<file path="config.mk">
export PLATFORM = ihp-sg13g2
export DESIGN_NAME = sram_unit_access_ctrl
export DESIGN_NICKNAME = d
export VERILOG_FILES = /design/src/rtl/sram_unit_access_ctrl_pkg.sv /design/src/rtl/sram_unit_access_ctrl_lane_mask.sv /design/src/rtl/sram_unit_access_ctrl.sv
export SDC_FILE = /design/constraint.sdc
export NUM_CORES = 1
export LEC_CHECK = 0
export ABC_CLOCK_PERIOD_IN_PS = 1210
export BUFFER_PORTS_ARGS = -buffer_cell sg13g2_buf_4
export CAP_MARGIN = 15
export CELL_PAD_IN_SITES_DETAIL_PLACEMENT = 0
export CELL_PAD_IN_SITES_GLOBAL_PLACEMENT = 1
export CORE_MARGIN = 22
export CORE_UTILIZATION = 35
export CTS_CLUSTER_SIZE = 4
export DETAILED_ROUTE_END_ITERATION = 8
export GPL_TIMING_DRIVEN = 0
export PLACE_DENSITY_LB_ADDON = 0.1
export SLEW_MARGIN = 20
export SYNTH_ARGS = -nofsm -noshare
export SYNTH_HDL_FRONTEND = slang
export SYNTH_HIERARCHICAL = 1
export SYNTH_SLANG_ARGS = --single-unit
</file>
<file path="constraint.sdc">
create_clock -name clk -period 1.21 [get_ports clk]
set_clock_uncertainty 0.1 [all_clocks]
set_input_delay 0.0605 -clock clk [delete_from_list [all_inputs] [get_ports clk]]
set_output_delay 0.0605 -clock clk [all_outputs]
set_load 0.005 [all_outputs]
</file>
<file path="src/rtl/sram_unit_access_ctrl_pkg.sv">
// Shared definitions for the SRAM sub-word access controller: size codes, FSM states,
// shifter select ordering. Optional build macro: SRAM_ACC_ERR_EN (misaligned requests rejected).
package sram_unit_access_ctrl_pkg;

  typedef enum logic [1:0] {
    SZ_1 = 2'd0,
    SZ_2 = 2'd1,
    SZ_4 = 2'd2,
    SZ_8 = 2'd3
  } size_e;

  typedef enum logic [1:0] {
    ST_IDLE  = 2'd0,
    ST_ISSUE = 2'd1,
    ST_WAIT  = 2'd2,
    ST_RESP  = 2'd3
  } state_e;

  // Shifter select vector is packed {c8,c4,c2,c1}
  localparam int unsigned SEL_C1 = 0;
  localparam int unsigned SEL_C2 = 1;
  localparam int unsigned SEL_C4 = 2;
  localparam int unsigned SEL_C8 = 3;

`ifdef SRAM_ACC_ERR_EN
  localparam bit ERR_EN = 1'b1;
`else
  localparam bit ERR_EN = 1'b0;
`endif

  function automatic logic [7:0] width_mask(input size_e size);
    case (size)
      SZ_1:    return 8'h01;
      SZ_2:    return 8'h03;
      SZ_4:    return 8'h0F;
      default: return 8'hFF;
    endcase
  endfunction

  // Offset bits that survive alignment to the access width
  function automatic logic [2:0] align_keep(input size_e size);
    case (size)
      SZ_1:    return 3'b111;
      SZ_2:    return 3'b110;
      SZ_4:    return 3'b100;
      default: return 3'b000;
    endcase
  endfunction

endpackage

</file>
<file path="src/rtl/sram_unit_access_ctrl_lane_mask.sv">
// Combinational lane decoder: size/offset -> one-hot shifter selects, aligned offset,
// 8-bit lane mask and misalignment flag.
module sram_unit_lane_mask
  import sram_unit_access_ctrl_pkg::*;
(
  input  logic [1:0] size,
  input  logic [2:0] off,
  output logic [3:0] sel,
  output logic [2:0] off_al,
  output logic [7:0] mask,
  output logic       misalign
);

  size_e sz;

  always_comb begin
    sz       = size_e'(size);
    sel      = 4'b0001 << size;
    off_al   = off & align_keep(sz);
    mask     = width_mask(sz) << off_al;
    // A full-word access ignores the offset entirely, so it is never misaligned
    misalign = (sz != SZ_8) && ((off & ~align_keep(sz)) != 3'b000);
  end

endmodule

</file>
<file path="src/rtl/sram_unit_access_ctrl.sv">
// Sub-word read/write controller in front of an 8-bit SRAM macro and its input shifter.
// Optional build macro: SRAM_ACC_ERR_EN (misaligned requests answered with rsp_err, no access).
module sram_unit_access_ctrl
  import sram_unit_access_ctrl_pkg::*;
#(
  parameter int unsigned ADDR_W = 8,
  parameter int unsigned RD_LAT = 1
) (
  input  logic              clk,
  input  logic              rst_n,
  input  logic              req_valid,
  output logic              req_ready,
  input  logic              req_we,
  input  logic [1:0]        req_size,
  input  logic [ADDR_W-1:0] req_addr,
  input  logic [2:0]        req_off,
  input  logic [7:0]        req_wdata,
  output logic [7:0]        sh_d_in,
  output logic              sh_c8,
  output logic              sh_c4,
  output logic              sh_c2,
  output logic              sh_c1,
  output logic              sram_en,
  output logic              sram_we,
  output logic [ADDR_W-1:0] sram_addr,
  output logic [7:0]        sram_wmask,
  input  logic [7:0]        sram_dout,
  output logic              rsp_valid,
  input  logic              rsp_ready,
  output logic [7:0]        rsp_data,
  output logic              rsp_err
);

  localparam logic [2:0] LAT = 3'(RD_LAT);

  state_e     state;
  logic       we_q;
  size_e      size_q;
  logic [2:0] off_q;
  logic [2:0] lat_cnt;
  logic [3:0] sh_sel;

  logic [3:0] lm_sel;
  logic [2:0] lm_off_al;
  logic [7:0] lm_mask;
  logic       lm_misalign;

  sram_unit_lane_mask u_lane_mask (
    .size     (req_size),
    .off      (req_off),
    .sel      (lm_sel),
    .off_al   (lm_off_al),
    .mask     (lm_mask),
    .misalign (lm_misalign)
  );

  assign sh_c8 = sh_sel[SEL_C8];
  assign sh_c4 = sh_sel[SEL_C4];
  assign sh_c2 = sh_sel[SEL_C2];
  assign sh_c1 = sh_sel[SEL_C1];

  // SRAM strobe and shifter selects are loaded on the accept edge so they are
  // registered outputs valid exactly for the ISSUE cycle.
  always_ff @(posedge clk or negedge rst_n) begin
    if (!rst_n) begin
      state      <= ST_IDLE;
      req_ready  <= 1'b1;
      rsp_valid  <= 1'b0;
      rsp_data   <= '0;
      sram_en    <= 1'b0;
      sram_we    <= 1'b0;
      sram_addr  <= '0;
      sram_wmask <= '0;
      sh_d_in    <= '0;
      sh_sel     <= '0;
      we_q       <= 1'b0;
      size_q     <= SZ_1;
      off_q      <= '0;
      lat_cnt    <= '0;
    end else begin
      case (state)
        ST_IDLE: begin
          if (req_valid) begin
            req_ready <= 1'b0;
            we_q      <= req_we;
            size_q    <= size_e'(req_size);
            off_q     <= lm_off_al;
            sram_addr <= req_addr;
            sh_d_in   <= req_wdata;
            rsp_data  <= '0;
            if (ERR_EN && lm_misalign) begin
              state     <= ST_RESP;
              rsp_valid <= 1'b1;
            end else begin
              state      <= ST_ISSUE;
              sram_en    <= 1'b1;
              sram_we    <= req_we;
              sram_wmask <= req_we ? lm_mask : 8'h00;
              sh_sel     <= lm_sel;
            end
          end
        end
        ST_ISSUE: begin
          sram_en    <= 1'b0;
          sram_we    <= 1'b0;
          sram_wmask <= '0;
          sh_sel     <= '0;
          if (we_q) begin
            state     <= ST_RESP;
            rsp_valid <= 1'b1;
          end else begin
            state   <= ST_WAIT;
            lat_cnt <= 3'd1;
          end
        end
        ST_WAIT: begin
          if (lat_cnt == LAT) begin
            state     <= ST_RESP;
            rsp_valid <= 1'b1;
            rsp_data  <= (sram_dout >> off_q) & width_mask(size_q);
            lat_cnt   <= '0;
          end else begin
            lat_cnt <= lat_cnt + 3'd1;
          end
        end
        ST_RESP: begin
          if (rsp_ready) begin
            state     <= ST_IDLE;
            rsp_valid <= 1'b0;
            req_ready <= 1'b1;
          end
        end
        default: state <= ST_IDLE;
      endcase
    end
  end

`ifdef SRAM_ACC_ERR_EN
  logic err_q;

  always_ff @(posedge clk or negedge rst_n) begin
    if (!rst_n)
      err_q <= 1'b0;
    else if (state == ST_IDLE && req_valid)
      err_q <= lm_misalign;
  end

  assign rsp_err = err_q;
`else
  assign rsp_err = 1'b0;
`endif

endmodule

</file>
After elaboration in Yosys (flattened, before gate mapping)

Cells that the tools add are included.
Widths: inputs -> output; s select.

Memories: 0
Bits in latches: 0
Memory bits (read-only): 0
RAM bits: 0
Output and inout port bits: 41
Input port bits: 34
Bits in registers: 51
Word-level logic and storage cells: 80

Div/mod/pow operators: 0
Order comparisons: 0
Multiply operators: 0
Equality and inequality tests: 13
Mux-type cells: 32
Reduce and logical (&&, ||, !) cells: 15
Shift-type cells: 3
Add/sub/neg operators: 1
Bitwise logic cells: 2

Operators by type and width:

| kind                | number |
|---|---|
| $mux 8              | 6 |
| $pmux 8 s3          | 2 |
| $pmux 8 s2          | 2 |
| $ne 2x2->1 const B  | 5 |
| $pmux 3 s3          | 1 |
| $reduce_and 3->1    | 3 |
| $and 8x8->8         | 1 |
| $eq 2x2->1 const B  | 4 |
| $mux 1              | 8 |
| $pmux 2 s4          | 1 |
| $pmux 4 s2          | 1 |
| $reduce_bool 2->1   | 4 |
| $shl 8x3->8         | 1 |
| $shr 8x3->8         | 1 |
| $eq 2x1->1 const B  | 3 |
| $logic_not 2->1     | 3 |
| $mux 2              | 3 |
| $mux 3              | 2 |
| $pmux 1 s2          | 3 |
| $pmux 3 s2          | 1 |
| $reduce_and 2->1    | 3 |
| $mux 4              | 1 |
| $reduce_and 4->1    | 1 |
| $shl 1x2->4 const A | 1 |
| other kinds (5)     | 5 |

Longest topological paths before layout

Gate-level depths: netlist of the first run.

Depth after elaboration: 7
Gate-level depth with buffers: 5
Mapped depth without buffers: 5

Hierarchy

Netlist of the first run, hierarchy kept.

Modules (own cells, without submodules):

| module                | cells an instance | instances | area each (µm²) |
|---|---|---|---|
| sram_unit_access_ctrl | 214               | 1         | 4258.2 |
| sram_unit_lane_mask   | 31                | 1         | 284.9 |

Worst setup path after synthesis of the first run

OpenSTA, ideal clock, no wires.

Path type: reg-to-reg
Start: register lat_cnt[1]
End: register rsp_data[1]
Library setup time: 122 ps
Setup slack: 212 ps
Clock period less this slack: 998 ps
Buffers on the path: 0
Stages on the path, launching flop included: 5
Data arrival time: 776 ps
Path through: dfrbpq_1 nor2_1 nand3_1 a21oi_2 mux2_1

Longest elaborated chain between the ends: 3

RTL lines:

| element                           | RTL line                     | RTL |
|---|---|---|
| start, declared                   | sram_unit_access_ctrl.sv:40  | `logic [2:0] lat_cnt;` |
| start signal, assigned            | sram_unit_access_ctrl.sv:123 | `lat_cnt <= lat_cnt + 3'd1;` |
| $eq 3x1->1                        | sram_unit_access_ctrl.sv:117 | `if (lat_cnt == LAT) begin` |
| $ne 2x2->1 (no source line)       | -                            |  |
| $reduce_and 3->1 (no source line) | -                            |  |
| end signal, assigned              | sram_unit_access_ctrl.sv:120 | `rsp_data <= (sram_dout >> off_q) & width_mask(size_q);` |
| end, declared                     | sram_unit_access_ctrl.sv:30  | `output logic [7:0] rsp_data,` |

Every way passes these cells.
A chain may end at the register's enable or synchronous reset.

Worst setup path after layout of the first run

Start: register state[1]
End: register sh_d_in[1]

Longest elaborated chain between the ends: 2

RTL lines:

| element                           | RTL line                    | RTL |
|---|---|---|
| start, declared                   | sram_unit_access_ctrl.sv:36 | `state_e state;` |
| start signal, assigned            | sram_unit_access_ctrl.sv:66 | `state <= ST_IDLE;` |
| start signal, assigned            | sram_unit_access_ctrl.sv:92 | `state <= ST_RESP;` |
| start signal, assigned            | sram_unit_access_ctrl.sv:95 | `state <= ST_ISSUE;` |
| $logic_not 2->1                   | sram_unit_access_ctrl.sv:81 | `case (state)` |
| $reduce_and 2->1 (no source line) | -                           |  |
| end signal, assigned              | sram_unit_access_ctrl.sv:89 | `sh_d_in <= req_wdata;` |
| end, declared                     | sram_unit_access_ctrl.sv:18 | `output logic [7:0] sh_d_in,` |

Every way passes these cells.

==> results.json, run 1 <==
{
  "outcome": "finished, final reports clean",
  "grt-ovfl-total": 0,
  "dp.cells": 334,
  "syn_area_mm2": 0.00452,
  "globalplace.congestion": 0.527,
  "cts_buffers": 9,
  "crit_family": "buffers and inverters",
  "n_antenna_cell": 0,
  "critPathSlowestCell": "dfrbpq_2",
  "setup_viol_count_final": 0,
  "fin_crit_ns": 1.15,
  "syn-num-nets": 276,
  "port_buffers": 73,
  "power_density_mw_per_mm2": 998,
  "placed_cell_area_mm2": 0.00572,
  "route.detailed.drc": 0,
  "clk_pin_slew_ns": 0.05,
  "crit_chain": "buf_8, buf_16, nor3_2, buf_2, buf_8, mux2_1",
  "crit_fanout": 8,
  "crit_top_cell": "buf_8",
  "hold_viol": 0,
  "timing.fmax_ghz": 0.871,
  "antenna_found_initial": 0,
  "dp_hpwl_um": 7810,
  "p_leak_nw": 421,
  "core-area_mm2": 0.0124,
  "route.detailed.wl_per_inst_um": 26.9,
  "worst_slew_pin_slew_ns": 0.259,
  "die_h_um": 158,
  "start_util_pct": 36.4,
  "final_cell_count_no_fill": 381,
  "row_count": 29,
  "period_share_pct": 94.9,
  "initialDrtViolationCount": 123,
  "root_buffer": "buf_4",
  "fanout_violations": 0,
  "nets": 412,
  "hold_ws_ns": 0.0239,
  "drt_pre_antenna_iters": 4,
  "holdCritPathClass": "in2reg",
  "cts_max_path_buffers": 2,
  "pre_cts_ws_ns": -0.253,
  "cp-start-kind": "flop",
  "cp-end-kind": "flop",
  "path_buf_inv": 4,
  "yosysWarningCount": 4,
  "maxSlewHeadroom_pct": 89.7,
  "ir_drop_v": 0.0130,
  "die_area_mm2": 0.0248,
  "drt.antenna.violating_nets": 0,
  "drv_cap": 0,
  "cpPeakStageDelay_ns": 0.20,
  "cp_data_required_time_ns": 1.23,
  "drive_gt1_share_pct": 28.9,
  "num_vias": 2080,
  "setup_slack_ns": 0.0613,
  "finalInstanceArea_mm2": 0.00647,
  "fill_cells": 706,
  "critPathArrivalTime_ns": 1.16,
  "ioPinCount": 75,
  "multi_input_comb_area_mm2": 0.00178,
  "viasPerCell": 5.46,
  "grt_pass1_vias": 2329,
  "slew_viol_final": 0,
  "die_w_um": 158,
  "cts.sinks": 51,
  "cts.htree.levels": 3,
  "grt_pass1_wl_um": 15900,
  "cts_tree": "done",
  "register_area_mm2": 0.00250,
  "tns_ns": 0,
  "grt_max_degree": 9,
  "taps": 0,
  "areaGrowthSynthToFinish_pct": 43.3,
  "routed_wl_um": 10300,
  "grt_usage_pct": 5.85,
  "clk_latency_ns": 0.23,
  "path_class": "reg2reg",
  "synthCells": 242,
  "avgSynthCellArea_um2": 18.7
}
==> worst paths after layout <==
| path | to | slack, ns | start | depth (start not counted) |
|---|---|---|---|---|
| worst max-delay path | sh_d_in[1]$_DFFE_PN0P_ | 0.06 | state[1]$_DFFE_PN0P_ | 6 |
| max in group asynchronous | sh_d_in[0]$_DFFE_PN0P_ | 0.39 | rst_n | 4 |
| worst min-delay path | rsp_valid$_DFFE_PN0P_ | 0.02 | rsp_ready | 4 |
| worst min register to register | sram_we$_DFFE_PN0P_ | 0.20 | sram_we$_DFFE_PN0P_ | 2 |
| worst max register to register | sh_d_in[1]$_DFFE_PN0P_ | 0.06 | state[1]$_DFFE_PN0P_ | 6 |
| min in group asynchronous | sram_addr[0]$_DFFE_PN0P_ | 0.07 | rst_n | 2 |
==> layout make-up <==
cell class	count	share of cell area [%]
Clock buffer	9	2.02
Buffer	10	1.93
Sequential cell	51	38.6
Timing Repair Buffer	125	27.4
Clock inverter	5	0.420
Tie cell	1	0.112
Inverter	24	2.07
Multi-Input combinational cell	156	27.5
==> state kept, by name (all words and copies together), names as in the netlist, 2 cells and up <==
name        cells
rsp_data        8
sh_d_in         8
sram_addr       8
sram_wmask      8
sh_sel          4
lat_cnt         3
off_q           3
size_q          2
state           2
==> cells in the final DEF (no fill, tap or decap), types with 2 or more instances in the layout <==
| cell type | count |
|---|---|
| buf_4 | 86 |
| dfrbpq_1 | 50 |
| mux2_1 | 34 |
| inv_1 | 27 |
| dlygate4sd3_1 | 23 |
| buf_1 | 21 |
| o21ai_1 | 19 |
| nor2_1 | 17 |
| nand2_1 | 16 |
| a21oi_1 | 15 |
| buf_2 | 7 |
| nor2b_1 | 7 |
| nor3_1 | 6 |
| buf_8 | 6 |
| nand2b_1 | 6 |
| and2_1 | 5 |
| nand3_1 | 5 |
| a22oi_1 | 5 |
| a21o_1 | 4 |
| nor2b_2 | 3 |
| inv_2 | 2 |
| a221oi_1 | 2 |
| nor4_1 | 2 |
| or2_1 | 2 |
==> layer usage <==
| metal | GRT usage [%] | vias to the layer above | routed length (um) |
|---|---|---|---|
| Metal1 | - | 1139 | - |
| Metal4 | 0 | 0 | 107 |
| Metal3 | 8.84 | 22 | 4290 |
| Metal5 | 0 | - | 0 |
| Metal2 | 15.3 | 919 | 5850 |
==> worst register-to-register path, stage by stage, from the launching register on <==
cell and delay [ns]:
dfrbpq_2 0.20, buf_8 0.08, buf_16 0.07, nor3_2 0.18, buf_2 0.15, buf_8 0.09
mux2_1 0.16
==> timing repair <==
item | 4_1_cts | 5_1_grt
hold endpoints to repair | 25 | 0
hold buffers | 23 | 0
pin swaps | 2 | 5
endpoints found under the setup margin | 37 | 35
setup buffers | 7 | 6
gates resized for setup | 10 | 14
==> where the power goes <==
| group | switching [mW] | total [mW] | internal [mW] |
|---|---|---|---|
| Clock | 0.381 | 0.668 | 0.287 |
| Sequential | 0.271 | 3.46 | 3.19 |
| Combinational | 0.876 | 2.34 | 1.46 |
| Total | 1.53 | 6.46 | 4.93 |
==> per-stage QoR <==
| stage | util, % | total power, mW |
|---|---|---|
| 4_1_cts | 51.0 | 6.34 |
| 6_report | 52.1 | 6.46 |
| 3_3_place_gp | 44.9 | 5.49 |
| 3_5_place_dp | 46.0 | 5.56 |
| 5_1_grt | 52.1 | 6.81 |
| 2_1_floorplan | - | 4.52 |
No activity file was read; power rests on OpenSTA's default activity.
==> run 2: changes to the inputs <==
- SETUP_SLACK_MARGIN: default -> 0.2
==> run 2 against run 1 <==
  * Critical path depth rose by 1
  * Sequential power hardly changed
  * Critical path type unchanged
  * Flip-flop and latch count stayed put
  * Cell count is 5.8% higher
==> results.json, run 2 (synthesis results as in run 1) <==
{
  "outcome": "finished, final reports clean",
  "metal4_length_um": 153,
  "worst_slew_pin_slew_ns": 0.263,
  "route.detailed.drc": 0,
  "holdCritPathClass": "in2reg",
  "areaGrowthSynthToFinish_pct": 52.1,
  "metal2_length_um": 6190,
  "port_buffers": 73,
  "clk_pin_slew_ns": 0.05,
  "ir_drop_v": 0.0114,
  "grt_pass1_wl_um": 16900,
  "num_vias": 2220,
  "drive_gt1_share_pct": 32.3,
  "tns_ns": 0,
  "drt.antenna.violating_nets": 0,
  "critPathArrivalTime_ns": 1.14,
  "register_area_mm2": 0.00250,
  "grt_pass1_vias": 2419,
  "die_h_um": 158,
  "rsz0062_at_grt": "true",
  "placed_cell_area_mm2": 0.00572,
  "cts.sinks": 51,
  "mostFrequentLayoutCells": "87 x buf_4, 49 x dfrbpq_1, 34 x mux2_1",
  "cpPeakStageDelay_ns": 0.19,
  "finalInstanceArea_mm2": 0.00687,
  "hold_viol": 0,
  "cts.htree.levels": 3,
  "power_density_mw_per_mm2": 991,
  "setup_viol_count_final": 0,
  "path_buf_inv": 3,
  "initialDrtViolationCount": 107,
  "setup_slack_ns": 0.0929,
  "fill_cells": 669,
  "cp-end-kind": "flop",
  "crit_chain": "buf_8, buf_16, buf_1, mux2_1, nor3_1, nor4_2, mux2_1",
  "viasPerCell": 5.51,
  "row_count": 29,
  "multi_input_comb_area_mm2": 0.00181,
  "p_leak_nw": 408,
  "crit_family": "multiplexers",
  "crit_fanout": 5,
  "critPathSlowestCell": "dfrbpq_1",
  "cp_data_required_time_ns": 1.23,
  "maxSlewHeadroom_pct": 89.5,
  "clk_latency_ns": 0.23,
  "path_class": "reg2reg",
  "cp-start-kind": "flop",
  "slew_viol_final": 0,
  "drv_cap": 0,
  "pre_cts_ws_ns": -0.253,
  "globalplace.congestion": 0.527,
  "cts_buffers": 9,
  "cts_max_path_buffers": 2,
  "drt_pre_antenna_iters": 4,
  "nets": 434,
  "taps": 0,
  "period_share_pct": 92.3,
  "ioPinCount": 75,
  "dr_wl_metal3_um": 4360,
  "die_w_um": 158,
  "timing.fmax_ghz": 0.895,
  "grt-ovfl-total": 0,
  "core-area_mm2": 0.0124,
  "layout.cells.most_common": "buf_4",
  "grt_usage_pct": 6.20,
  "grt_max_degree": 9,
  "antenna_found_initial": 0,
  "start_util_pct": 36.4,
  "dp_hpwl_um": 7810,
  "crit_top_cell": "mux2_1",
  "route.detailed.wl_per_inst_um": 26.6,
  "root_buffer": "buf_4",
  "cts_tree": "done",
  "fanout_violations": 0,
  "routed_wl_um": 10700,
  "fin_crit_ns": 1.12,
  "n_antenna_cell": 0,
  "die_area_mm2": 0.0248
}
[run 2: final timing paths]
| check | slack (ns) | cells past startpoint | endpoint | start |
|---|---|---|---|---|
| worst max-delay path | 0.09 | 7 | rsp_data[1]$_DFFE_PN0P_ | off_q[1]$_DFFE_PN0P_ |
| worst min-delay path | 0.02 | 4 | rsp_valid$_DFFE_PN0P_ | rsp_ready |
| worst max register to register | 0.09 | 7 | rsp_data[1]$_DFFE_PN0P_ | off_q[1]$_DFFE_PN0P_ |
| worst min register to register | 0.20 | 2 | sram_wmask[2]$_DFFE_PN0P_ | sram_wmask[2]$_DFFE_PN0P_ |
| max in group asynchronous | 0.39 | 4 | sh_d_in[0]$_DFFE_PN0P_ | rst_n |
| min in group asynchronous | 0.07 | 2 | sram_addr[0]$_DFFE_PN0P_ | rst_n |
[run 2: repair_timing]
action / CTS / global route
gates resized for setup: 41 / 13
setup buffers: 27 / 5
hold endpoints to repair: 31 / 0
setup endpoints to repair: 49 / 47
pin swaps: 11 / 3
hold buffers: 23 / 0
[run 2: cell type report]
type	instances	share of cell area, %
Sequential cell	51	36.4
Clock buffer	9	1.90
Inverter	24	1.95
Tie cell	1	0.106
Timing Repair Buffer	147	30.8
Multi-Input combinational cell	156	26.3
Buffer	10	2.19
Clock inverter	5	0.396
[run 2: through the flow]
step | power, mW | instances | utilization [%] | hold slack, ns
3_3_place_gp | 5.49 | 315 | 44.9 | 0.155
4_1_cts | 6.75 | 398 | 54.3 | 0.000533
2_1_floorplan | 4.52 | 242 | - | 0.0575
5_1_grt | 7.16 | 403 | 55.3 | 0.00591
3_5_place_dp | 5.56 | 334 | 46.0 | 0.156
6_report | 6.81 | 403 | 55.3 | 0.0179
[run 2: power breakdown]
| group | internal (mW) | switching, mW |
|---|---|---|
| logic | 1.71 | 0.966 |
| clock network | 0.287 | 0.380 |
| registers | 3.19 | 0.276 |
| total | 5.19 | 1.62 |
[run 2: worst register-to-register path, stage by stage, from the launching register on]
cell	delay, ns
dfrbpq_1	0.19
buf_8	0.08
buf_16	0.07
buf_1	0.07
mux2_1	0.17
nor3_1	0.14
nor4_2	0.08
mux2_1	0.11
[run 2: per-layer routing]
layer   track usage (%)  up-vias  part of all wire, %
Metal3             9.02       39                   41
Metal2             16.7      996                   58
Metal4                0        0                  1.4
Metal1                -     1185                    -
Metal5                0        -                    0
